The PDK used here is IHP SG13G2 with a modified .lib file: the timing, capacitance and power values were changed, while the .lef, .gds and wire RC files are unchanged. All results below are for the modified .lib, and differ from what the original PDK gives.

<file path="src/rtl/pose_defs.sv">
// Pose keyboard definitions: scan codes, key indices and the per-key step command lookup.
// ORIENT_KEYS_EN widens the bitmap to 10 keys with the arrow keys as orientation steps.
package pose_defs;

`ifdef ORIENT_KEYS_EN
  localparam int unsigned NKEYS = 10;
`else
  localparam int unsigned NKEYS = 6;
`endif
  localparam int unsigned IDX_W = $clog2(NKEYS);

  localparam logic [7:0] SC_W     = 8'h1D;
  localparam logic [7:0] SC_A     = 8'h1C;
  localparam logic [7:0] SC_S     = 8'h1B;
  localparam logic [7:0] SC_D     = 8'h23;
  localparam logic [7:0] SC_SHIFT = 8'h12;
  localparam logic [7:0] SC_SPACE = 8'h29;
  localparam logic [7:0] SC_EXT   = 8'hE0;
  localparam logic [7:0] SC_BRK   = 8'hF0;
  localparam logic [7:0] SC_UP    = 8'h75;
  localparam logic [7:0] SC_DOWN  = 8'h72;
  localparam logic [7:0] SC_LEFT  = 8'h6B;
  localparam logic [7:0] SC_RIGHT = 8'h74;

  localparam int KEY_W     = 0;
  localparam int KEY_A     = 1;
  localparam int KEY_S     = 2;
  localparam int KEY_D     = 3;
  localparam int KEY_SHIFT = 4;
  localparam int KEY_SPACE = 5;
  localparam int KEY_UP    = 6;
  localparam int KEY_DOWN  = 7;
  localparam int KEY_LEFT  = 8;
  localparam int KEY_RIGHT = 9;

  typedef enum logic [1:0] {AxisX = 2'd0, AxisY = 2'd1, AxisZ = 2'd2} axis_e;

  typedef struct packed {
    logic  kind;
    axis_e axis;
    logic  dir;
  } step_cmd_t;

  function automatic logic [NKEYS-1:0] base_key_mask(input logic [7:0] code);
    logic [NKEYS-1:0] m;
    m = '0;
    case (code)
      SC_W:     m[KEY_W]     = 1'b1;
      SC_A:     m[KEY_A]     = 1'b1;
      SC_S:     m[KEY_S]     = 1'b1;
      SC_D:     m[KEY_D]     = 1'b1;
      SC_SHIFT: m[KEY_SHIFT] = 1'b1;
      SC_SPACE: m[KEY_SPACE] = 1'b1;
      default:  m = '0;
    endcase
    return m;
  endfunction

`ifdef ORIENT_KEYS_EN
  function automatic logic [NKEYS-1:0] ext_key_mask(input logic [7:0] code);
    logic [NKEYS-1:0] m;
    m = '0;
    case (code)
      SC_UP:    m[KEY_UP]    = 1'b1;
      SC_DOWN:  m[KEY_DOWN]  = 1'b1;
      SC_LEFT:  m[KEY_LEFT]  = 1'b1;
      SC_RIGHT: m[KEY_RIGHT] = 1'b1;
      default:  m = '0;
    endcase
    return m;
  endfunction
`endif

  // Opposing keys on one axis cancel: both bits are dropped.
  function automatic logic [NKEYS-1:0] drop_opposing(input logic [NKEYS-1:0] k);
    logic [NKEYS-1:0] r;
    r = k;
    if (k[KEY_W] && k[KEY_S]) begin
      r[KEY_W] = 1'b0;
      r[KEY_S] = 1'b0;
    end
    if (k[KEY_A] && k[KEY_D]) begin
      r[KEY_A] = 1'b0;
      r[KEY_D] = 1'b0;
    end
    if (k[KEY_SHIFT] && k[KEY_SPACE]) begin
      r[KEY_SHIFT] = 1'b0;
      r[KEY_SPACE] = 1'b0;
    end
`ifdef ORIENT_KEYS_EN
    if (k[KEY_UP] && k[KEY_DOWN]) begin
      r[KEY_UP]   = 1'b0;
      r[KEY_DOWN] = 1'b0;
    end
    if (k[KEY_LEFT] && k[KEY_RIGHT]) begin
      r[KEY_LEFT]  = 1'b0;
      r[KEY_RIGHT] = 1'b0;
    end
`endif
    return r;
  endfunction

  function automatic step_cmd_t key_cmd(input logic [IDX_W-1:0] idx);
    step_cmd_t c;
    c = '{kind: 1'b0, axis: AxisX, dir: 1'b0};
    case (int'(idx))
      KEY_W:     c = '{kind: 1'b0, axis: AxisZ, dir: 1'b0};
      KEY_A:     c = '{kind: 1'b0, axis: AxisX, dir: 1'b0};
      KEY_S:     c = '{kind: 1'b0, axis: AxisZ, dir: 1'b1};
      KEY_D:     c = '{kind: 1'b0, axis: AxisX, dir: 1'b1};
      KEY_SHIFT: c = '{kind: 1'b0, axis: AxisY, dir: 1'b0};
      KEY_SPACE: c = '{kind: 1'b0, axis: AxisY, dir: 1'b1};
`ifdef ORIENT_KEYS_EN
      KEY_UP:    c = '{kind: 1'b1, axis: AxisY, dir: 1'b1};
      KEY_DOWN:  c = '{kind: 1'b1, axis: AxisY, dir: 1'b0};
      KEY_LEFT:  c = '{kind: 1'b1, axis: AxisX, dir: 1'b0};
      KEY_RIGHT: c = '{kind: 1'b1, axis: AxisX, dir: 1'b1};
`endif
      default:   c = '{kind: 1'b0, axis: AxisX, dir: 1'b0};
    endcase
    return c;
  endfunction

  // Lowest set bit at or after start, wrapping; returns start when snap is empty.
  function automatic logic [IDX_W-1:0] rr_pick(input logic [NKEYS-1:0] snap,
                                               input logic [IDX_W-1:0] start);
    logic [2*NKEYS-1:0] dbl;
    logic [NKEYS-1:0]   rot;
    int                 off;
    int                 sum;
    dbl = {snap, snap} >> start;
    rot = dbl[NKEYS-1:0];
    off = 0;
    for (int i = int'(NKEYS) - 1; i >= 0; i--) begin
      if (rot[i]) off = i;
    end
    sum = int'(start) + off;
    if (sum >= int'(NKEYS)) sum = sum - int'(NKEYS);
    return IDX_W'(sum);
  endfunction

  function automatic logic [IDX_W-1:0] inc_idx(input logic [IDX_W-1:0] idx);
    return (int'(idx) == int'(NKEYS) - 1) ? '0 : idx + 1'b1;
  endfunction

endpackage

</file>
<file path="src/rtl/ps2_key_tracker.sv">
// PS/2 make/break parser maintaining the held-key bitmap.
// With ORIENT_KEYS_EN, E0-prefixed arrow keys also set/clear bitmap bits.
module ps2_key_tracker
  import pose_defs::*;
(
  input  logic             CLOCK_50,
  input  logic             reset,
  input  logic [7:0]       scan_code,
  input  logic             scan_valid,
  output logic [NKEYS-1:0] held_keys
);

  typedef enum logic [1:0] {PIdle, PExt, PBrk, PExtBrk} parse_state_e;

  parse_state_e     state;
  logic [NKEYS-1:0] base_mask;
  logic [NKEYS-1:0] ext_mask;

  assign base_mask = base_key_mask(scan_code);
`ifdef ORIENT_KEYS_EN
  assign ext_mask = ext_key_mask(scan_code);
`else
  assign ext_mask = '0;
`endif

  always_ff @(posedge CLOCK_50) begin
    if (reset) begin
      state     <= PIdle;
      held_keys <= '0;
    end else if (scan_valid) begin
      unique case (state)
        PIdle: begin
          if (scan_code == SC_EXT) begin
            state <= PExt;
          end else if (scan_code == SC_BRK) begin
            state <= PBrk;
          end else begin
            held_keys <= held_keys | base_mask;
            state     <= PIdle;
          end
        end
        PExt: begin
          if (scan_code == SC_BRK) begin
            state <= PExtBrk;
          end else begin
            held_keys <= held_keys | ext_mask;
            state     <= PIdle;
          end
        end
        PBrk: begin
          held_keys <= held_keys & ~base_mask;
          state     <= PIdle;
        end
        PExtBrk: begin
          held_keys <= held_keys & ~ext_mask;
          state     <= PIdle;
        end
        default: state <= PIdle;
      endcase
    end
  end

endmodule

</file>
<file path="src/rtl/pose_step_scheduler.sv">
// Rate-limited step scheduler: snapshots held keys every tick and issues them round-robin.
// ORIENT_KEYS_EN enables the orientation (arrow key) steps.
module pose_step_scheduler
  import pose_defs::*;
#(
  parameter int unsigned TICK_CYCLES = 10_000_000
) (
  input  logic             CLOCK_50,
  input  logic             reset,
  input  logic [7:0]       scan_code,
  input  logic             scan_valid,
  output logic             step_valid,
  input  logic             step_ready,
  output logic             step_kind,
  output logic [1:0]       step_axis,
  output logic             step_dir,
  output logic [NKEYS-1:0] held_keys,
  output logic             overrun
);

  localparam int unsigned CNT_W = $clog2(TICK_CYCLES);

  typedef enum logic {SIdle, SIssue} issue_state_e;

  issue_state_e     state;
  logic [CNT_W-1:0] tick_cnt;
  logic             tick;
  logic [NKEYS-1:0] snapshot;
  logic [IDX_W-1:0] rr_ptr;
  logic [IDX_W-1:0] cur_idx;
  logic [NKEYS-1:0] cur_mask;
  logic [NKEYS-1:0] snap_rem;
  logic [NKEYS-1:0] pick_src;
  logic [IDX_W-1:0] next_start;
  logic [IDX_W-1:0] pick_start;
  logic [IDX_W-1:0] pick;
  step_cmd_t        pick_cmd;

  ps2_key_tracker u_tracker (
    .CLOCK_50  (CLOCK_50),
    .reset     (reset),
    .scan_code (scan_code),
    .scan_valid(scan_valid),
    .held_keys (held_keys)
  );

  assign tick = (held_keys != '0) && (tick_cnt == CNT_W'(TICK_CYCLES - 1));

  // While issuing, look ahead past the step currently on the bus so the next one
  // can follow in the cycle after the handshake.
  assign cur_mask   = {{(NKEYS - 1){1'b0}}, 1'b1} << cur_idx;
  assign snap_rem   = snapshot & ~cur_mask;
  assign next_start = inc_idx(cur_idx);
  assign pick_src   = (state == SIssue) ? snap_rem : snapshot;
  assign pick_start = (state == SIssue) ? next_start : rr_ptr;
  assign pick       = rr_pick(pick_src, pick_start);
  assign pick_cmd   = key_cmd(pick);

  always_ff @(posedge CLOCK_50) begin
    if (reset) begin
      state      <= SIdle;
      tick_cnt   <= '0;
      snapshot   <= '0;
      rr_ptr     <= '0;
      cur_idx    <= '0;
      step_valid <= 1'b0;
      step_kind  <= 1'b0;
      step_axis  <= 2'd0;
      step_dir   <= 1'b0;
      overrun    <= 1'b0;
    end else begin
      if (held_keys == '0 || tick) begin
        tick_cnt <= '0;
      end else begin
        tick_cnt <= tick_cnt + 1'b1;
      end

      // Snapshot is non-zero throughout SIssue, so the tick load and the
      // handshake update below never coincide.
      if (tick) begin
        if (snapshot == '0) begin
          snapshot <= drop_opposing(held_keys);
        end else begin
          overrun <= 1'b1;
        end
      end

      unique case (state)
        SIdle: begin
          if (snapshot != '0) begin
            state                              <= SIssue;
            step_valid                         <= 1'b1;
            cur_idx                            <= pick;
            {step_kind, step_axis, step_dir}   <= pick_cmd;
          end
        end
        SIssue: begin
          if (step_ready) begin
            snapshot <= snap_rem;
            rr_ptr   <= next_start;
            if (snap_rem == '0) begin
              state      <= SIdle;
              step_valid <= 1'b0;
            end else begin
              cur_idx                          <= pick;
              {step_kind, step_axis, step_dir} <= pick_cmd;
            end
          end
        end
        default: state <= SIdle;
      endcase
    end
  end

endmodule
</file>
<file path="config.mk">
export PLATFORM = ihp-sg13g2
export DESIGN_NAME = pose_step_scheduler
export DESIGN_NICKNAME = d
export VERILOG_FILES = /design/src/rtl/pose_defs.sv /design/src/rtl/ps2_key_tracker.sv /design/src/rtl/pose_step_scheduler.sv
export SDC_FILE = /design/constraint.sdc
export NUM_CORES = 1
export LEC_CHECK = 0
export BUFFER_PORTS_ARGS = -buffer_cell sg13g2_buf_2
export CORE_UTILIZATION = 55
export DETAILED_ROUTE_END_ITERATION = 10
export LIB_FILES = /design/modified/sg13g2_stdcell_typ_1p20V_25C.lib
export PLACE_DENSITY = 0.82
export RECOVER_POWER = 50
export SLEW_MARGIN = 20
export SYNTH_ARGS = -nofsm -noshare
export SYNTH_HDL_FRONTEND = slang
export SYNTH_SLANG_ARGS = --single-unit
</file>
<file path="constraint.sdc">
create_clock -name CLOCK_50 -period 1.64 [get_ports CLOCK_50]
set_clock_uncertainty 0.15 [all_clocks]
set_input_delay 0.082 -clock CLOCK_50 [delete_from_list [all_inputs] [get_ports CLOCK_50]]
set_output_delay 0.082 -clock CLOCK_50 [all_outputs]
set_load 0.01 [all_outputs]
</file>
<file path="ihp-sg13g2_excerpts/config.mk">
# Excerpt of ihp-sg13g2/config.mk
# A value set with ?= is a default, which the design's own settings replace.
export DONT_USE_CELLS += \
sg13g2_lgcp_1 \
sg13g2_sighold \
sg13g2_slgcp_1 \
sg13g2_dfrbp_2
export MIN_ROUTING_LAYER    ?= Metal2
export MAX_ROUTING_LAYER    ?= Metal5
</file>
<file path="ihp-sg13g2_excerpts/tech.lef">
# Excerpt of ihp-sg13g2/lef/sg13g2_tech.lef
LAYER Metal1
  TYPE ROUTING ;
  DIRECTION HORIZONTAL ;
  PITCH 0.42 ;
  WIDTH 0.16 ;
END Metal1
LAYER Metal2
  TYPE ROUTING ;
  DIRECTION VERTICAL ;
  PITCH 0.48 ;
  WIDTH 0.20 ;
END Metal2
LAYER Metal3
  TYPE ROUTING ;
  DIRECTION HORIZONTAL ;
  PITCH 0.42 ;
  WIDTH 0.20 ;
END Metal3
LAYER Metal4
  TYPE ROUTING ;
  DIRECTION VERTICAL ;
  PITCH 0.48 ;
  WIDTH 0.20 ;
END Metal4
LAYER Metal5
  TYPE ROUTING ;
  DIRECTION HORIZONTAL ;
  PITCH 0.42 ;
  WIDTH 0.20 ;
END Metal5
# Excerpt of ihp-sg13g2/lef/sg13g2_stdcell.lef
SITE CoreSite
  CLASS CORE ;
  SIZE 0.48 BY 3.78 ;
END CoreSite
</file>
<file path="ihp-sg13g2_excerpts/setRC.tcl">
# Excerpt of ihp-sg13g2/setRC.tcl
# Resistance in kohm and capacitance in pF, per um of wire. Final timing uses extracted values instead.
set_layer_rc -layer Metal2 -resistance 2.53519E-03 -capacitance 1.69121E-04
set_layer_rc -layer Metal3 -resistance 1.54329E-03 -capacitance 1.82832E-04
set_layer_rc -layer Metal4 -resistance 6.31424E-04 -capacitance 1.66454E-04
set_layer_rc -layer Metal5 -resistance 6.84051E-04 -capacitance 8.57431E-05
set_wire_rc -signal -resistance 2.07259E-03 -capacitance 1.73072E-04
set_wire_rc -clock -resistance 2.48603E-03 -capacitance 1.44812E-04
</file>
<file path="ihp-sg13g2_excerpts/modified/cells.lib">
/* modified .lib: these are not the original PDK's values */
/* Excerpt of the modified library that the flow read. It holds, for a selection of cell families,
   the type with the most total area after synthesis of the first run. It also covers part of the
   worst setup path after layout of the first run. Delay tables are given for some arcs of that
   path, cut to the rows and columns near its slews and loads. Of an arc's conditions, only those
   that set its delay on the path are kept. The other tables are samples, cut to their first index
   points. Other cells, attributes and tables are omitted. */
/* /design/modified/sg13g2_stdcell_typ_1p20V_25C.lib (modified) */
library (sg13g2_stdcell_typ_1p20V_25C) {
  delay_model : table_lookup;
  capacitive_load_unit (1,pf);
  leakage_power_unit : "1pW";
  time_unit : "1ns";
  voltage_unit : "1V";
  input_threshold_pct_fall : 50;
  input_threshold_pct_rise : 50;
  nom_voltage : 1.2;
  output_threshold_pct_fall : 50;
  output_threshold_pct_rise : 50;
  slew_lower_threshold_pct_fall : 20;
  slew_lower_threshold_pct_rise : 20;
  slew_upper_threshold_pct_fall : 80;
  slew_upper_threshold_pct_rise : 80;
  power_lut_template (POWER_7x7ds1) {
    variable_1 : input_transition_time;
    variable_2 : total_output_net_capacitance;
  }
  lu_table_template (TIMING_DELAY_7x7ds1) {
    variable_1 : input_net_transition;
    variable_2 : total_output_net_capacitance;
  }
  power_lut_template (passive_POWER_7x1ds1) {
    variable_1 : input_transition_time;
  }
  cell (sg13g2_a21oi_1) {
    area : 9.072;
    cell_leakage_power : 163.702;
    pin (Y) {
      direction : "output";
      function : "!((A1*A2)+B1)";
      max_capacitance : 0.3;
      internal_power () {
        related_pin : "B1";
        rise_power (POWER_7x7ds1) {
          index_1 ("0.0186, 0.0966, 0.174");
          index_2 ("0.001, 0.0234");
          values ( \
            "0.00213864, 0.00256534", \
            "0.00208195, 0.00232801", \
            "0.00222881, 0.00225501" \
          );
        }
      }
    }
    pin (A1) {
      direction : "input";
      capacitance : 0.00295364;
      rise_capacitance : 0.0029262;
      fall_capacitance : 0.00298108;
    }
    pin (A2) {
      direction : "input";
      capacitance : 0.0029885;
      rise_capacitance : 0.0030339;
      fall_capacitance : 0.0029431;
    }
    pin (B1) {
      direction : "input";
      capacitance : 0.00282072;
      rise_capacitance : 0.00288982;
      fall_capacitance : 0.00275163;
    }
  }
  cell (sg13g2_a22oi_1) {
    area : 10.8486;
    pin (Y) {
      direction : "output";
      function : "!((A1*A2)+(B1*B2))";
      max_capacitance : 0.3;
      timing () {
        related_pin : "B2";
        timing_sense : negative_unate;
        timing_type : combinational;
        when : "(A1 * !A2)";
        cell_fall (TIMING_DELAY_7x7ds1) {
          index_1 ("0.0186, 0.0966");
          index_2 ("0.001, 0.0234, 0.039");
          values ( \
            "0.0359868, 0.133648, 0.200238", \
            "0.0622443, 0.177236, 0.244546" \
          );
        }
      }
    }
    pin (A1) {
      direction : "input";
      capacitance : 0.00304154;
      rise_capacitance : 0.00301896;
      fall_capacitance : 0.00306412;
    }
    pin (A2) {
      direction : "input";
      capacitance : 0.00303378;
      rise_capacitance : 0.00308412;
      fall_capacitance : 0.00298344;
    }
    pin (B1) {
      direction : "input";
      capacitance : 0.00297711;
      rise_capacitance : 0.00311155;
      fall_capacitance : 0.00284269;
    }
    pin (B2) {
      direction : "input";
      capacitance : 0.00295508;
      rise_capacitance : 0.00301721;
      fall_capacitance : 0.00289296;
    }
  }
  cell (sg13g2_and2_1) {
    area : 9.072;
    cell_leakage_power : 177.517;
    pin (X) {
      direction : "output";
      function : "(A*B)";
      max_capacitance : 0.3;
      timing () {
        related_pin : "A";
        timing_sense : positive_unate;
        timing_type : combinational;
        cell_rise (TIMING_DELAY_7x7ds1) {
          index_1 ("0.0186, 0.0966");
          index_2 ("0.001, 0.0234, 0.039");
          values ( \
            "0.0384525, 0.0783476, 0.103695", \
            "0.0571226, 0.0975821, 0.122886" \
          );
        }
      }
    }
    pin (A) {
      direction : "input";
      capacitance : 0.00213575;
      rise_capacitance : 0.00213727;
      fall_capacitance : 0.00213422;
    }
    pin (B) {
      direction : "input";
      capacitance : 0.00213034;
      rise_capacitance : 0.00217518;
      fall_capacitance : 0.0020855;
    }
  }
  cell (sg13g2_buf_1) {
    area : 7.2576;
    cell_leakage_power : 132.38;
    pin (X) {
      direction : "output";
      function : "A";
      max_capacitance : 0.3;
    }
    pin (A) {
      direction : "input";
      capacitance : 0.00156174;
      rise_capacitance : 0.00158198;
      fall_capacitance : 0.00154149;
    }
  }
  cell (sg13g2_buf_2) {
    area : 9.072;
    pin (X) {
      direction : "output";
      function : "A";
      max_capacitance : 0.6;
      timing () {
        related_pin : "A";
        timing_sense : positive_unate;
        timing_type : combinational;
        cell_rise (TIMING_DELAY_7x7ds1) {
          index_1 ("0.174, 0.3294, 0.6408");
          index_2 ("0.001, 0.0468, 0.078");
          values ( \
            "0.10596, 0.171386, 0.210792", \
            "0.137513, 0.206745, 0.245509", \
            "0.180843, 0.258974, 0.297331" \
          );
        }
      }
    }
    pin (A) {
      direction : "input";
      capacitance : 0.00180729;
      rise_capacitance : 0.00183747;
      fall_capacitance : 0.00177711;
    }
  }
  cell (sg13g2_dfrbpq_1) {
    area : 48.9888;
    cell_leakage_power : 536.042;
    pin (Q) {
      direction : "output";
      function : "IQ";
      max_capacitance : 0.3;
    }
    pin (CLK) {
      direction : "input";
      capacitance : 0.00229883;
      rise_capacitance : 0.00246456;
      fall_capacitance : 0.00210549;
      internal_power () {
        rise_power (passive_POWER_7x1ds1) {
          index_1 ("0.0186, 0.0966, 0.174");
          values ( \
            "0.0117096, 0.0113001, 0.0113281" \
          );
        }
      }
    }
    pin (D) {
      direction : "input";
      capacitance : 0.00117828;
      rise_capacitance : 0.00116991;
      fall_capacitance : 0.00118667;
    }
    pin (RESET_B) {
      direction : "input";
      capacitance : 0.00422193;
      rise_capacitance : 0.00423017;
      fall_capacitance : 0.00421506;
    }
    ff (IQ,IQN) {
      clear : "RESET_B'";
      clocked_on : "CLK";
      next_state : "D";
    }
  }
  cell (sg13g2_dfrbpq_2) {
    area : 50.8032;
    pin (Q) {
      direction : "output";
      function : "IQ";
      max_capacitance : 0.6;
      timing () {
        related_pin : "CLK";
        timing_sense : non_unate;
        timing_type : rising_edge;
        cell_rise (TIMING_DELAY_7x7ds1) {
          index_1 ("0.0186, 0.0966");
          index_2 ("0.001, 0.0468, 0.078");
          values ( \
            "0.167479, 0.239245, 0.282804", \
            "0.205028, 0.276785, 0.320311" \
          );
        }
      }
    }
    pin (CLK) {
      direction : "input";
      capacitance : 0.00230662;
      rise_capacitance : 0.00247263;
      fall_capacitance : 0.00211294;
    }
    pin (D) {
      direction : "input";
      capacitance : 0.00118132;
      rise_capacitance : 0.00117306;
      fall_capacitance : 0.00118959;
    }
    pin (RESET_B) {
      direction : "input";
      capacitance : 0.0042585;
      rise_capacitance : 0.0042671;
      fall_capacitance : 0.00425133;
    }
    ff (IQ,IQN) {
      clear : "RESET_B'";
      clocked_on : "CLK";
      next_state : "D";
    }
  }
  cell (sg13g2_inv_1) {
    area : 5.4432;
    cell_leakage_power : 103.325;
    pin (Y) {
      direction : "output";
      function : "!(A)";
      max_capacitance : 0.3;
      timing () {
        related_pin : "A";
        timing_sense : negative_unate;
        timing_type : combinational;
        cell_rise (TIMING_DELAY_7x7ds1) {
          index_1 ("0.0186, 0.0966");
          index_2 ("0.001, 0.0234");
          values ( \
            "0.0191252, 0.0789541", \
            "0.0370451, 0.118462" \
          );
        }
      }
    }
    pin (A) {
      direction : "input";
      capacitance : 0.00263805;
      rise_capacitance : 0.00268566;
      fall_capacitance : 0.00259045;
    }
  }
  cell (sg13g2_mux2_1) {
    area : 18.144;
    cell_leakage_power : 371.972;
    pin (X) {
      direction : "output";
      function : "(!S*A0)+(S*A1)";
      max_capacitance : 0.3;
      timing () {
        related_pin : "A0";
        timing_sense : positive_unate;
        timing_type : combinational;
        cell_rise (TIMING_DELAY_7x7ds1) {
          index_1 ("0.0186, 0.0966");
          index_2 ("0.001, 0.0234");
          values ( \
            "0.0552114, 0.104564", \
            "0.0800298, 0.129615" \
          );
        }
      }
    }
    pin (A0) {
      direction : "input";
      capacitance : 0.00186297;
      rise_capacitance : 0.00189142;
      fall_capacitance : 0.00183451;
    }
    pin (A1) {
      direction : "input";
      capacitance : 0.00193269;
      rise_capacitance : 0.00196102;
      fall_capacitance : 0.00190435;
    }
    pin (S) {
      direction : "input";
      capacitance : 0.00338371;
      rise_capacitance : 0.00341472;
      fall_capacitance : 0.0033527;
    }
  }
  cell (sg13g2_nand2_1) {
    area : 7.2576;
    cell_leakage_power : 125.118;
    pin (Y) {
      direction : "output";
      function : "!(A*B)";
      max_capacitance : 0.3;
      timing () {
        related_pin : "B";
        timing_sense : negative_unate;
        timing_type : combinational;
        cell_rise (TIMING_DELAY_7x7ds1) {
          index_1 ("0.0966, 0.174");
          index_2 ("0.001, 0.0234");
          values ( \
            "0.0323867, 0.0827533", \
            "0.0408815, 0.104222" \
          );
        }
      }
    }
    pin (A) {
      direction : "input";
      capacitance : 0.00277049;
      rise_capacitance : 0.00281053;
      fall_capacitance : 0.00273045;
    }
    pin (B) {
      direction : "input";
      capacitance : 0.002859;
      rise_capacitance : 0.00297219;
      fall_capacitance : 0.00274579;
    }
  }
  cell (sg13g2_nand2b_2) {
    area : 14.5152;
    pin (Y) {
      direction : "output";
      function : "!(!A_N*B)";
      max_capacitance : 0.6;
      timing () {
        related_pin : "B";
        timing_sense : negative_unate;
        timing_type : combinational;
        cell_fall (TIMING_DELAY_7x7ds1) {
          index_1 ("0.0186, 0.0966");
          index_2 ("0.001, 0.0468");
          values ( \
            "0.0170478, 0.0800395", \
            "0.0301, 0.105633" \
          );
        }
      }
    }
    pin (A_N) {
      direction : "input";
      capacitance : 0.00211169;
      rise_capacitance : 0.00214281;
      fall_capacitance : 0.00208059;
    }
    pin (B) {
      direction : "input";
      capacitance : 0.00539103;
      rise_capacitance : 0.00548004;
      fall_capacitance : 0.00530202;
    }
  }
  cell (sg13g2_nor2_1) {
    area : 7.2576;
    cell_leakage_power : 116.093;
    pin (Y) {
      direction : "output";
      function : "!(A+B)";
      max_capacitance : 0.3;
      timing () {
        related_pin : "A";
        timing_sense : negative_unate;
        timing_type : combinational;
        cell_rise (TIMING_DELAY_7x7ds1) {
          index_1 ("0.0186, 0.0966, 0.174");
          index_2 ("0.001, 0.0234, 0.039");
          values ( \
            "0.0314609, 0.129688, 0.197022", \
            "0.049208, 0.15303, 0.220591", \
            "0.058851, 0.173397, 0.241819" \
          );
        }
      }
      internal_power () {
        related_pin : "B";
        rise_power (POWER_7x7ds1) {
          index_1 ("0.0186, 0.0966, 0.174");
          index_2 ("0.001, 0.0234");
          values ( \
            "0.00203968, 0.00242118", \
            "0.00196351, 0.00218989", \
            "0.00210421, 0.0021697" \
          );
        }
      }
    }
    pin (A) {
      direction : "input";
      capacitance : 0.00297987;
      rise_capacitance : 0.00295194;
      fall_capacitance : 0.0030078;
    }
    pin (B) {
      direction : "input";
      capacitance : 0.00286068;
      rise_capacitance : 0.00293291;
      fall_capacitance : 0.00278843;
    }
  }
  cell (sg13g2_o21ai_1) {
    area : 9.072;
    cell_leakage_power : 149.435;
    pin (Y) {
      direction : "output";
      function : "!((A1+A2)*B1)";
      max_capacitance : 0.3;
      timing () {
        related_pin : "A1";
        timing_sense : negative_unate;
        timing_type : combinational;
        cell_rise (TIMING_DELAY_7x7ds1) {
          index_1 ("0.0186, 0.0966");
          index_2 ("0.001, 0.0234, 0.039");
          values ( \
            "0.0688467, 0.230336, 0.340914", \
            "0.0982087, 0.263713, 0.374582" \
          );
        }
      }
    }
    pin (A1) {
      direction : "input";
      capacitance : 0.00333783;
      rise_capacitance : 0.00342954;
      fall_capacitance : 0.00324613;
    }
    pin (A2) {
      direction : "input";
      capacitance : 0.00330719;
      rise_capacitance : 0.00349226;
      fall_capacitance : 0.00312212;
    }
    pin (B1) {
      direction : "input";
      capacitance : 0.00317753;
      rise_capacitance : 0.00326662;
      fall_capacitance : 0.00308844;
    }
  }
  cell (sg13g2_or2_1) {
    area : 9.072;
    cell_leakage_power : 126.385;
    pin (X) {
      direction : "output";
      function : "(A+B)";
      max_capacitance : 0.3;
      timing () {
        related_pin : "A";
        timing_sense : positive_unate;
        timing_type : combinational;
        cell_rise (TIMING_DELAY_7x7ds1) {
          index_1 ("0.0186, 0.0966");
          index_2 ("0.001, 0.0234, 0.039");
          values ( \
            "0.0343837, 0.074628, 0.101122", \
            "0.0570535, 0.0976171, 0.124144" \
          );
        }
      }
    }
    pin (A) {
      direction : "input";
      capacitance : 0.00222187;
      rise_capacitance : 0.00221337;
      fall_capacitance : 0.00223037;
    }
    pin (B) {
      direction : "input";
      capacitance : 0.00206741;
      rise_capacitance : 0.00211406;
      fall_capacitance : 0.00202074;
    }
  }
  cell (sg13g2_tiehi) {
    area : 7.2576;
    cell_leakage_power : 78.3892;
    pin (L_HI) {
      direction : "output";
      function : "1";
    }
  }
  cell (sg13g2_xnor2_1) {
    area : 14.5152;
    cell_leakage_power : 270.726;
    pin (Y) {
      direction : "output";
      function : "!(A^B)";
      max_capacitance : 0.3;
      timing () {
        related_pin : "A";
        timing_sense : non_unate;
        timing_type : combinational;
        cell_rise (TIMING_DELAY_7x7ds1) {
          index_1 ("0.0186, 0.0966");
          index_2 ("0.001, 0.0234, 0.039");
          values ( \
            "0.0364454, 0.124898, 0.185152", \
            "0.0548983, 0.146451, 0.206949" \
          );
        }
      }
    }
    pin (A) {
      direction : "input";
      capacitance : 0.00432878;
      rise_capacitance : 0.00435433;
      fall_capacitance : 0.00430322;
    }
    pin (B) {
      direction : "input";
      capacitance : 0.003918;
      rise_capacitance : 0.0039344;
      fall_capacitance : 0.0039016;
    }
  }
}
</file>
# results with the modified .lib
==> Use of the excerpt's cells after synthesis of the first run <==
{ "synth_cell_usage": {"columns": ["cell_type", "count", "total_area_um2"], "rows": [
  ["dfrbpq_1", 49, 2400.5],
  ["nor2_1", 55, 399.2],
  ["a21oi_1", 29, 263.1],
  ["nand2_1", 34, 246.8],
  ["xnor2_1", 13, 188.7],
  ["o21ai_1", 18, 163.3],
  ["buf_1", 20, 145.2],
  ["a22oi_1", 12, 130.2],
  ["mux2_1", 7, 127.0],
  ["and2_1", 12, 108.9],
  ["inv_1", 20, 108.9],
  ["buf_2", 11, 99.8],
  ["or2_1", 10, 90.7],
  ["nand2b_2", 2, 29.0],
  ["tiehi", 1, 7.3],
  ["types not in the excerpt (21)", 139, 1736.4],
  ["all cells", 432, 6244.7]
]} }

==> Worst setup path after layout of the first run, arc by arc <==
Extracted parasitics: loads include the wires, and delays are computed at the effective capacitance, not at the whole load.
{ "layout_path_start": {"path_kind": "reg-to-reg", "launch_clk_at_ns": 0.1930} }
{ "layout_arcs": {"columns": ["cell_type", "arc", "edges", "wire_delay_in_ns", "in_slew_ns", "fanout", "load_cap_pF", "cell_delay_ns"], "rows": [
  ["dfrbpq_2", "CLK -> Q", "rise -> rise", 0.0000, 0.0456, 6, 0.0296, 0.2248],
  ["buf_1", "A -> X", "rise -> rise", 0.0008, 0.0712, 1, 0.0070, 0.0809],
  ["nand2b_2", "B -> Y", "rise -> fall", 0.0001, 0.0351, 6, 0.0232, 0.0514],
  ["o21ai_1", "A1 -> Y", "fall -> rise", 0.0001, 0.0501, 1, 0.0040, 0.1023],
  ["a22oi_1", "B2 -> Y", "rise -> fall", 0.0000, 0.0787, 4, 0.0156, 0.1287],
  ["a221oi_1", "B1 -> Y", "fall -> rise", 0.0002, 0.1338, 2, 0.0143, 0.2642],
  ["buf_2", "A -> X", "rise -> rise", 0.0003, 0.2481, 1, 0.0112, 0.1360],
  ["a21oi_2", "B1 -> Y", "rise -> fall", 0.0002, 0.0386, 3, 0.0125, 0.0417],
  ["buf_1", "A -> X", "fall -> fall", 0.0002, 0.0678, 1, 0.0048, 0.0746],
  ["a221oi_1", "A2 -> Y", "fall -> rise", 0.0000, 0.0235, 1, 0.0073, 0.1839],
  ["a22oi_1", "A1 -> Y", "rise -> fall", 0.0001, 0.1623, 2, 0.0103, 0.1490],
  ["nand2_1", "B -> Y", "fall -> rise", 0.0001, 0.1070, 1, 0.0035, 0.0394],
  ["nand3_1", "C -> Y", "rise -> fall", 0.0000, 0.0276, 1, 0.0023, 0.0421]
]} }
{ "layout_capture": {"arrival_ns": 1.7139, "t_required_ns": 1.5660, "path_slack_ns": -0.1478} }

# results with the modified .lib
==> results.py, run 1 <==
metrics = {
    "die": {
        "fp.dieH_um": 142,
        "io_pins": 24,
        "row_count": 27,
        "die_area_um2": 20000,
        "tapcell.inserted": 0,
        "die-width_um": 142,
        "start_util_pct": 57.7,
        "core-area_um2": 10800,
    },
    "synth": {
        "synth_area_leaders": "dfrbpq_1 38%, nor2_1 6.4%, a21oi_1 4.2%",
        "ys_top_cells_by_count": "55 x nor2_1, 49 x dfrbpq_1, 34 x nand2_1",
        "yosysSeqAreaShare_pct": 38.4,
        "synth_cell_types": 36,
        "yosysTopAreaCell": "dfrbpq_1",
        "netlist_instances": 432,
        "yosysWarnings": 1,
        "yosysTopAreaCellShare_pct": 38.4,
        "syn_area_per_cell_um2": 14.5,
        "post-synth-top-count-cell": "nor2_1",
        "ys_ff_latch": 49,
        "ys.flop_type": "dfrbpq_1",
        "netlist_area_um2": 6250,
    },
    "critical_path": {
        "cp_data_required_time_ns": 1.57,
        "crit_type": "flop to flop",
        "reg2reg_depth": 12,
        "cp-startpoint": "state",
        "cp_data_arrival_time_ns": 1.71,
        "worstReg2RegEnd": "step_dir",
        "crit_end": "step_dir",
        "critPathCaptureType": "flop",
        "timing.rr.start": "state",
        "cp_max_fo": 6,
        "startpoint_type": "flop",
        "reg2reg_setup_slack_ns": -0.15,
    },
    "run_status": {
        "violations": "negative setup slack",
        "status": "finished with violations",
    },
    "timing": {
        "finalCritPeriodShare_pct": 109,
        "period_minus_slack_ns": 1.79,
        "maxSlewViolCount": 0,
        "grt_setup_unrepaired": "yes",
        "tightest_slew_ns": 0.248,
        "drv_fanout": 0,
        "setup_slack_ns": -0.148,
        "fmax_mhz": 559,
        "slew_headroom_pct": 90.1,
        "hold_viol_final": 0,
        "finalSetupViolCount": 5,
    },
    "min_path": {
        "worstHoldStart": "scan_code[2]",
        "hp-class": "primary input to flop",
    },
    "detailed_routing": {
        "route.vias.total": 3417,
        "drt_first_pass_iters": 4,
        "drt-metal2-wl_um": 6410,
        "wl_metal3_um": 4860,
        "drc": 0,
        "ant_nets": 0,
        "routed_wl_um": 12200,
        "drt_iter0_markers": 277,
        "metal4_wirelength_um": 880,
        "wire_per_inst_um": 21.1,
        "vias_per_cell": 5.91,
    },
    "layout": {
        "syn2layout_area_growth_pct": 19.4,
        "fillers": 527,
        "drive_gt1_share_pct": 9.69,
        "fin_area_um2": 7460,
        "fin_util_pct": 68.9,
        "diodes": 0,
        "final_nets": 585,
    },
    "place": {
        "place_congestion": 0.502,
        "port_buffers": 22,
        "dpl.hpwl_um": 8780,
        "dpl_cell_area_um2": 6740,
    },
    "cts": {
        "cts_tree": "done",
        "clkTransAtPathRegs_ns": 0.05,
        "cts_root_buf": "buf_4",
        "htreeDepth": 3,
        "cts_buffer_depth": 2,
        "worstSkewPairLatency_ns": 0.19,
        "clock_sinks": 49,
        "cts_made_buffers": 9,
    },
    "run": {
        "maxCapViolations": 0,
    },
    "global_route": {
        "gr-usage-all-layers_pct": 8.38,
        "grt_max_degree": 9,
        "grt_pass1_wl_um": 19200,
        "grt-ovfl-total": 0,
        "antenna_found_initial": 0,
        "grt_pass1_vias": 3251,
    },
    "pwr": {
        "irDropWorstVdd_mv": 3.67,
        "power.leakage_uw": 0.329,
        "powerDensity_nw_per_um2": 404,
    },
}
==> flip-flops by register name, indices dropped and copies added, names as in the netlist <==
name                 flops
u_tracker.state          2
step_axis                1
step_dir                 1
tick_cnt                24
rr_ptr                   3
cur_idx                  3
u_tracker.held_keys      6
state                    1
snapshot                 6
overrun                  1
step_valid               1
==> power breakdown <==
group	switching, uW	internal, uW	total, uW
Clock	238	486	725
Combinational	254	266	521
Sequential	16.9	1750	1760
Total	510	2500	3010
==> what timing repair did <==
item / 4_1_cts / 5_1_grt
pin swaps: 11 / 9
setup endpoints to repair: 5 / 5
hold endpoints to repair: 14 / 0
resized for setup: 11 / 9
setup buffers: 9 / 15
hold buffers: 15 / 0
==> cells in the final DEF (no fill, tap or decap), types with 13 or more instances in the layout <==
| master | synthesis | layout |
|---|---|---|
| nor2_1 | 55 | 54 |
| inv_1 | 20 | 20 |
| nand2_1 | 34 | 34 |
| dfrbpq_1 | 49 | 45 |
| o21ai_1 | 18 | 18 |
| tiehi | 1 | 49 |
| xnor2_1 | 13 | 13 |
| buf_1 | 20 | 87 |
| buf_4 | 5 | 16 |
| dlygate4sd3_1 | 0 | 15 |
| nand3_1 | 27 | 27 |
| buf_2 | 11 | 21 |
| a21oi_1 | 29 | 27 |
==> worst min path at each step <==
stage,to,slack (ns),depth (start not counted)
after floorplan,u_tracker.state[1],0.03,2
after global placement,u_tracker.state[1],0.10,3
after detailed placement,u_tracker.state[1],0.11,3
after CTS,u_tracker.held_keys[5],0.02,5
after global routing,u_tracker.held_keys[5],0.04,5
final,u_tracker.held_keys[5],0.04,5
==> cell type report <==
class                           count  area [um^2]  area share [%]
Tie cell                           50          363            4.87
Inverter                           20          109            1.46
Clock buffer                       16          232            3.11
Multi-Input combinational cell    318         3230            43.3
Timing Repair Buffer              125         1110            14.9
Sequential cell                    49         2410            32.3
==> worst max-delay path, cell delays in order, from the launching register on <==
cell and delay (ns):
dfrbpq_2 0.22, buf_1 0.08, nand2b_2 0.05, o21ai_1 0.10
a22oi_1 0.13, a221oi_1 0.26, buf_2 0.14, a21oi_2 0.04
buf_1 0.07, a221oi_1 0.18, a22oi_1 0.15, nand2_1 0.04
nand3_1 0.04
==> per-layer routing <==
metal   up-vias  GRT usage [%]  part of all wire [%]
Metal3      172           12.1                    40
Metal1     1747              -                     -
Metal2     1494           22.6                    53
Metal5        -              0                  0.21
Metal4        4              0                   7.2
==> cells by family (layout without fill, tap and decap cells) <==
| group | Yosys count | after routing | synth area share (%) |
|---|---|---|---|
| multiplexers | 8 | 8 | 2.64 |
| flip-flops | 49 | 49 | 38.4 |
| other | 2 | 50 | 0.232 |
| AO/OA/AOI/OAI | 75 | 75 | 12.4 |
| AND/OR/NAND/NOR | 210 | 210 | 30.3 |
| XOR/XNOR | 25 | 25 | 5.81 |
| buffers and inverters | 63 | 161 | 10.2 |
==> through the flow <==
| step | cells | setup TNS (ns) | total power (uW) | hold slack, ns | setup WS (ns) |
|---|---|---|---|---|---|
| floorplan | 480 | 0 | 2130 | 0.0285 | 0.0727 |
| global placement | 523 | -0.126 | 2200 | 0.102 | -0.0475 |
| detailed placement | 523 | -0.202 | 2210 | 0.110 | -0.0635 |
| CTS | 563 | -0.00265 | 2980 | 0.0243 | -0.00265 |
| global route | 578 | -0.807 | 3120 | 0.0377 | -0.194 |
| finish | 578 | -0.483 | 3010 | 0.0430 | -0.148 |
Power figures use the tool's default switching activity.
==> run 2: changes to the inputs <==
--- a/config.mk
+++ b/config.mk
@@ -14,4 +14,5 @@
 export SLEW_MARGIN = 20
 export SYNTH_ARGS = -nofsm -noshare
 export SYNTH_HDL_FRONTEND = slang
+export SYNTH_HIERARCHICAL = 1
 export SYNTH_SLANG_ARGS = --single-unit
==> constraint.sdc (replaced) <==
create_clock -name CLOCK_50 -period 1.64 [get_ports CLOCK_50]
set_clock_uncertainty 0.15 [all_clocks]
set_input_delay 0.492 -clock CLOCK_50 [delete_from_list [all_inputs] [get_ports CLOCK_50]]
set_output_delay 0.492 -clock CLOCK_50 [all_outputs]
set_load 0.01 [all_outputs]
# results with the modified .lib
==> results.py, run 2 <==
metrics = {
    "pwr": {
        "cell_internal_pwr_uw": 3210,
        "irDropWorstVdd_mv": 11.0,
        "p_comb_share_pct": 39.3,
        "power.leakage_uw": 0.304,
        "powerDensity_nw_per_um2": 568,
        "seq_power_share_pct": 44.0,
        "switching_share_pct": 24.5,
        "power.clock.fraction_pct": 16.7,
        "p_sw_uw": 1040,
    },
    "synth": {
        "ys.flop_type": "dfrbpq_1",
        "synth_cell_types": 37,
        "synth_area_leaders": "dfrbpq_1 40%, nor2_1 5.9%, o21ai_1 4.2%",
        "yosysWarnings": 4,
        "netlist_instances": 411,
        "yosysSeqAreaShare_pct": 39.9,
        "synth_compound_area_share_pct": 12.7,
        "synth_comb_area_leader": "simple AND/OR/NAND/NOR gates",
        "ys_top_cells_by_count": "49 x dfrbpq_1, 49 x nor2_1, 34 x nand2_1",
        "syn_area_per_cell_um2": 14.6,
        "ys_ff_latch": 49,
        "yosysTopAreaCell": "dfrbpq_1",
        "synthMuxAreaShare_pct": 4.25,
        "synth_xor_area_share_pct": 5.55,
        "synth-simple-area-share_pct": 30.8,
        "yosysTopAreaCellShare_pct": 39.9,
        "netlist_area_um2": 6020,
    },
    "critical_path": {
        "reg2reg_setup_slack_ns": -0.33,
        "timing.rr.start": "state",
        "critPathCaptureType": "flop",
        "cp_data_required_time_ns": 1.55,
        "cp_max_fo": 7,
        "cp_data_arrival_time_ns": 1.88,
        "startpoint_type": "flop",
        "reg2reg_depth": 16,
        "crit_type": "flop to flop",
        "worstReg2RegEnd": "step_dir",
    },
    "timing": {
        "finalCritPeriodShare_pct": 120,
        "finalSetupViolCount": 5,
        "fmax_mhz": 508,
        "hold_viol_final": 0,
        "period_minus_slack_ns": 1.97,
        "setup_slack_ns": -0.327,
        "slew_headroom_pct": 91.1,
        "setup_tns_ns": -1.29,
        "drv_fanout": 0,
        "grt_setup_unrepaired": "yes",
        "maxSlewViolCount": 0,
        "tightest_slew_ns": 0.224,
    },
    "global_route": {
        "grt-ovfl-total": 0,
        "gr-usage-all-layers_pct": 7.91,
        "antenna_found_initial": 0,
        "grt_pass1_vias": 3172,
        "grt_pass1_wl_um": 18100,
        "grt_max_degree": 9,
    },
    "place": {
        "place_congestion": 0.515,
        "port_buffers": 22,
        "dp.cells": 554,
        "dpl_cell_area_um2": 7000,
        "dp_slack_ns": -0.278,
        "dpl.hpwl_um": 8730,
    },
    "detailed_routing": {
        "top_layer_used": "Metal5",
        "wire_per_inst_um": 19.3,
        "wl_metal3_um": 4420,
        "route.vias.total": 3405,
        "drt-metal2-wl_um": 6060,
        "routed_wl_um": 11400,
        "drc": 0,
        "vias_per_cell": 5.77,
        "drt_first_pass_iters": 4,
        "metal4_wirelength_um": 909,
        "ant_nets": 0,
        "drt_iter0_markers": 203,
    },
    "layout": {
        "syn2layout_area_growth_pct": 24.3,
        "diodes": 0,
        "final_cells": 590,
        "final_nets": 597,
        "fin_area_um2": 7480,
        "drive_gt1_share_pct": 14.2,
        "final_cell_mix": "96 x buf_1, 49 x tiehi, 48 x nor2_1",
        "final_common_cell": "buf_1",
        "fin_util_pct": 70.4,
        "top_regs": "tick_cnt (24), snapshot (6), u_tracker/held_keys (6)",
        "largest_register_ffs": 24,
        "top_register": "tick_cnt",
    },
    "die": {
        "core-area_um2": 10600,
        "fp.dieH_um": 140,
        "die_area_um2": 19500,
        "row_count": 27,
        "die-width_um": 140,
        "tapcell.inserted": 0,
        "io_pins": 24,
        "start_util_pct": 56.6,
    },
    "min_path": {
        "holdPathEnd": "overrun",
        "hold_depth": 2,
        "worstHoldStart": "overrun",
        "hp-class": "flop to flop",
    },
    "cts": {
        "cts_tree": "done",
        "worstSkewPairLatency_ns": 0.19,
        "cts.hold.buffers_added": 0,
        "htreeDepth": 3,
        "cts_buffer_depth": 2,
        "cts_root_buf": "buf_4",
        "cts_made_buffers": 9,
        "clkTransAtPathRegs_ns": 0.04,
        "clock_sinks": 49,
    },
    "run_status": {
        "status": "finished with violations",
        "violations": "negative setup slack",
    },
    "run": {
        "maxCapViolations": 0,
    },
}
## run 2: cell count changes after synthesis, sizes merged, moves of 3 or more
cell   delta
nand3     -5
nor4      -8
a21oi     -4
nand4     +5
buf      -21
o21ai    +10
nor2b     +6
nor2      -5
mux2      +7
nor3     +10
xor2      -3
or2       -6
a22oi     -6
## run 2: cells by family after synthesis
kind of cell,after synthesis
muxes,14
other,3
buffers and inverters,42
DFF,49
xor gates and xnor gates,23
and+or+nand+nor,206
AOI/OAI and AO/OA,74
## run 2: worst max-delay path, stage by stage (launching register included)
cell      delay [ns]
dfrbpq_2        0.22
buf_8           0.08
nand2_2         0.04
o21ai_1         0.11
a22oi_1         0.15
buf_1           0.09
nand3_1         0.03
nand3_1         0.05
a221oi_1        0.24
buf_2           0.13
buf_2           0.07
nand3b_1        0.04
nand4_1         0.06
a21o_1          0.13
a221oi_1        0.08
buf_2           0.10
a221oi_1        0.07
## run 2: routing by layer
metal	track usage [%]	vias up
Metal4	0.527	2
Metal3	11.0	170
Metal5	0	-
Metal2	21.5	1468
Metal1	-	1765
## run 2: worst max path at each step
| stage | slack [ns] | to | startpoint |
|---|---|---|---|
| 6_report | -0.33 | step_dir | state |
| 3_3_place_gp | -0.18 | cur_idx[1] | state |
| 5_1_grt | -0.47 | step_dir | state |
| 3_5_place_dp | -0.28 | step_dir | cur_idx[0] |
| 2_1_floorplan | -0.17 | step_dir | state |
| 4_1_cts | -0.22 | step_dir | state |
## run 2: timing repair
action | in CTS | in global routing
pin swaps | 12 | 20
endpoints found under the setup margin | 5 | 5
setup buffers | 6 | 14
resized for setup | 7 | 19
## run 2: layout make-up
cell class / count / area, um^2
multi-input combinational: 317 / 3260
tie: 50 / 363
inverter: 20 / 109
clock buffer: 16 / 232
fill: 532 / 3150
sequential: 49 / 2410
timing repair buffer: 138 / 1110
## run 2: power by group through the flow
stage | registers (uW) | clock network [uW] | logic, uW
global route | 1870 | 774 | 1820
floorplan | 1870 | 0 | 1000
detailed placement | 1880 | 0 | 1410
CTS | 1860 | 724 | 1460
global placement | 1880 | 0 | 1370
finish | 1870 | 709 | 1670
## run 2: per-stage QoR
stage	hold WS, ns	power (uW)
6_report	0.136	4250
5_1_grt	0.154	4470
4_1_cts	0.137	4050
3_5_place_dp	0.124	3290
3_3_place_gp	0.120	3250
2_1_floorplan	0.108	2870
==> run 3: changes to the inputs <==
--- a/config.mk
+++ b/config.mk
@@ -5,11 +5,12 @@
 export SDC_FILE = /design/constraint.sdc
 export NUM_CORES = 1
 export LEC_CHECK = 0
+export ABC_CLOCK_PERIOD_IN_PS = 2050
 export BUFFER_PORTS_ARGS = -buffer_cell sg13g2_buf_2
-export CORE_UTILIZATION = 55
+export CORE_UTILIZATION = 61
 export DETAILED_ROUTE_END_ITERATION = 10
 export LIB_FILES = /design/modified/sg13g2_stdcell_typ_1p20V_25C.lib
-export PLACE_DENSITY = 0.82
+export PLACE_DENSITY = 0.86
 export RECOVER_POWER = 50
 export SLEW_MARGIN = 20
 export SYNTH_ARGS = -nofsm -noshare
==> constraint.sdc (replaced) <==
create_clock -name CLOCK_50 -period 2.05 [get_ports CLOCK_50]
set_clock_uncertainty 0.15 [all_clocks]
set_input_delay 0.615 -clock CLOCK_50 [delete_from_list [all_inputs] [get_ports CLOCK_50]]
set_output_delay 0.615 -clock CLOCK_50 [all_outputs]
set_load 0.01 [all_outputs]
# results with the modified .lib
==> results.py, run 3 (synthesis gave the netlist of run 2 again) <==
metrics = {
    "run_status": {
        "status": "finished clean",
    },
    "pwr": {
        "p_sw_uw": 779,
        "seq_power_share_pct": 47.7,
        "irDropWorstVdd_mv": 3.00,
        "cell_internal_pwr_uw": 2360,
        "switching_share_pct": 24.8,
        "p_comb_share_pct": 34.1,
        "power.leakage_uw": 0.237,
        "power.clock.fraction_pct": 18.2,
        "powerDensity_nw_per_um2": 454,
    },
    "critical_path": {
        "reg2reg_setup_slack_ns": 0.14,
        "crit_type": "flop to flop",
        "reg2reg_depth": 16,
        "cp_data_required_time_ns": 1.96,
        "cp_max_fo": 8,
        "startpoint_type": "flop",
        "worstReg2RegEnd": "step_dir",
        "timing.rr.start": "state",
        "critPathCaptureType": "flop",
        "cp_data_arrival_time_ns": 1.83,
    },
    "timing": {
        "setup_slack_ns": 0.138,
        "drv_fanout": 0,
        "fmax_mhz": 523,
        "fin_hold_ws_ns": 0.132,
        "finalSetupViolCount": 0,
        "maxSlewViolCount": 0,
        "slew_headroom_pct": 89.7,
        "hold_viol_final": 0,
        "finalCritPeriodShare_pct": 93.3,
        "period_minus_slack_ns": 1.91,
        "tightest_slew_ns": 0.258,
    },
    "global_route": {
        "grt_pass1_vias": 3014,
        "gr-usage-all-layers_pct": 8.22,
        "antenna_found_initial": 0,
        "grtUsagemetal3_pct": 12.2,
        "grt_max_degree": 9,
        "grt_use_metal2_pct": 21.6,
        "grt_pass1_wl_um": 17300,
        "grt-ovfl-total": 0,
        "grt-busiest-layer": "Metal2",
        "use_metal4_pct": 0.261,
    },
    "place": {
        "place_congestion": 0.526,
        "port_buffers": 22,
        "dp_slack_ns": -0.105,
        "dpl.hpwl_um": 8330,
        "dp.cells": 481,
    },
    "detailed_routing": {
        "drt_iter0_markers": 286,
        "drt_first_pass_iters": 4,
        "ant_nets": 0,
        "routed_wl_um": 10600,
        "vias_per_cell": 6.07,
        "wire_per_inst_um": 20.4,
        "drc": 0,
        "route.vias.total": 3161,
    },
    "die": {
        "core-area_um2": 9340,
        "die-width_um": 134,
        "die_area_um2": 18000,
        "tapcell.inserted": 0,
        "row_count": 25,
        "fp.dieH_um": 134,
        "io_pins": 24,
        "start_util_pct": 64.4,
    },
    "cts": {
        "cts_root_buf": "buf_4",
        "htreeDepth": 3,
        "cts_made_buffers": 9,
        "cts.hold.buffers_added": 0,
        "clkTransAtPathRegs_ns": 0.04,
        "worstSkewPairLatency_ns": 0.19,
        "cts_buffer_depth": 2,
        "cts_tree": "done",
        "clock_sinks": 49,
    },
    "layout": {
        "drive_gt1_share_pct": 11.3,
        "top_regs": "tick_cnt (24), snapshot (6), u_tracker/held_keys (6)",
        "final_nets": 528,
        "diodes": 0,
        "fin_util_pct": 74.1,
        "top_register": "tick_cnt",
        "final_cells": 521,
        "syn2layout_area_growth_pct": 15.1,
        "final_cell_mix": "49 x tiehi, 49 x buf_1, 48 x nor2_1",
        "largest_register_ffs": 24,
    },
    "min_path": {
        "hp-class": "flop to flop",
        "worstHoldStart": "overrun",
        "holdPathEnd": "overrun",
        "hold_depth": 2,
    },
    "run": {
        "maxCapViolations": 0,
    },
}
[run 3: changes by cell type in the layout (fill, tap and decap cells not counted), sizes merged]
cell and change:
buf -69
[run 3: metrics by stage]
stage	cell area (um^2)	power (uW)	TNS [ns]
CTS	6720	3030	0
floorplan	6360	2290	0
global placement	6450	2390	0
global route	6930	3300	-0.0196
finish	6930	3140	0
detailed placement	6450	2420	-0.177
[run 3: worst max-delay path, stage by stage (launching register included)]
cell,delay (ns)
dfrbpq_2,0.22
buf_1,0.09
nor2b_2,0.04
o21ai_1,0.14
buf_1,0.10
and2_1,0.07
mux2_2,0.09
o21ai_1,0.07
a221oi_1,0.14
buf_2,0.11
buf_1,0.07
nand3b_1,0.04
nand4_1,0.09
a21o_1,0.13
a221oi_1,0.08
buf_2,0.11
a221oi_1,0.06
[run 3: worst max-delay path by stage]
stage,startpoint,to,slack (ns),depth (start not counted)
detailed placement,cur_idx[0],step_dir,-0.11,11
CTS,cur_idx[0],step_dir,0.03,13
floorplan,state,step_dir,0.22,12
global route,state,step_dir,-0.02,14
global placement,cur_idx[0],step_dir,0.004,11
finish,state,step_dir,0.14,16
[run 3: routing by layer]
| metal | share of wire (%) | wire [um] |
|---|---|---|
| Metal5 | 0 | 0 |
| Metal4 | 3.9 | 411 |
| Metal3 | 42 | 4440 |
| Metal2 | 54 | 5780 |
[run 3: cell type report]
| type | count | area, um^2 |
|---|---|---|
| inverter | 20 | 111 |
| tie | 50 | 363 |
| sequential | 49 | 2410 |
| fill | 449 | 2420 |
| multi-input combinational | 317 | 3240 |
| timing repair buffer | 69 | 572 |
| clock buffer | 16 | 232 |
[run 3: power by group through the flow]
| stage | Clock [uW] | Sequential, uW | Combinational [uW] |
|---|---|---|---|
| 6_report | 572 | 1500 | 1070 |
| 3_5_place_dp | 0 | 1510 | 912 |
| 3_3_place_gp | 0 | 1510 | 885 |
| 4_1_cts | 583 | 1500 | 950 |
| 2_1_floorplan | 0 | 1490 | 794 |
| 5_1_grt | 622 | 1500 | 1170 |
[run 3: what timing repair did]
item | 4_1_cts | 5_1_grt
setup endpoints to repair | 2 | 4
pin swaps | 5 | 15
hold endpoints to repair | 0 | 0
setup buffers | 5 | 19
resized for setup | 1 | 22
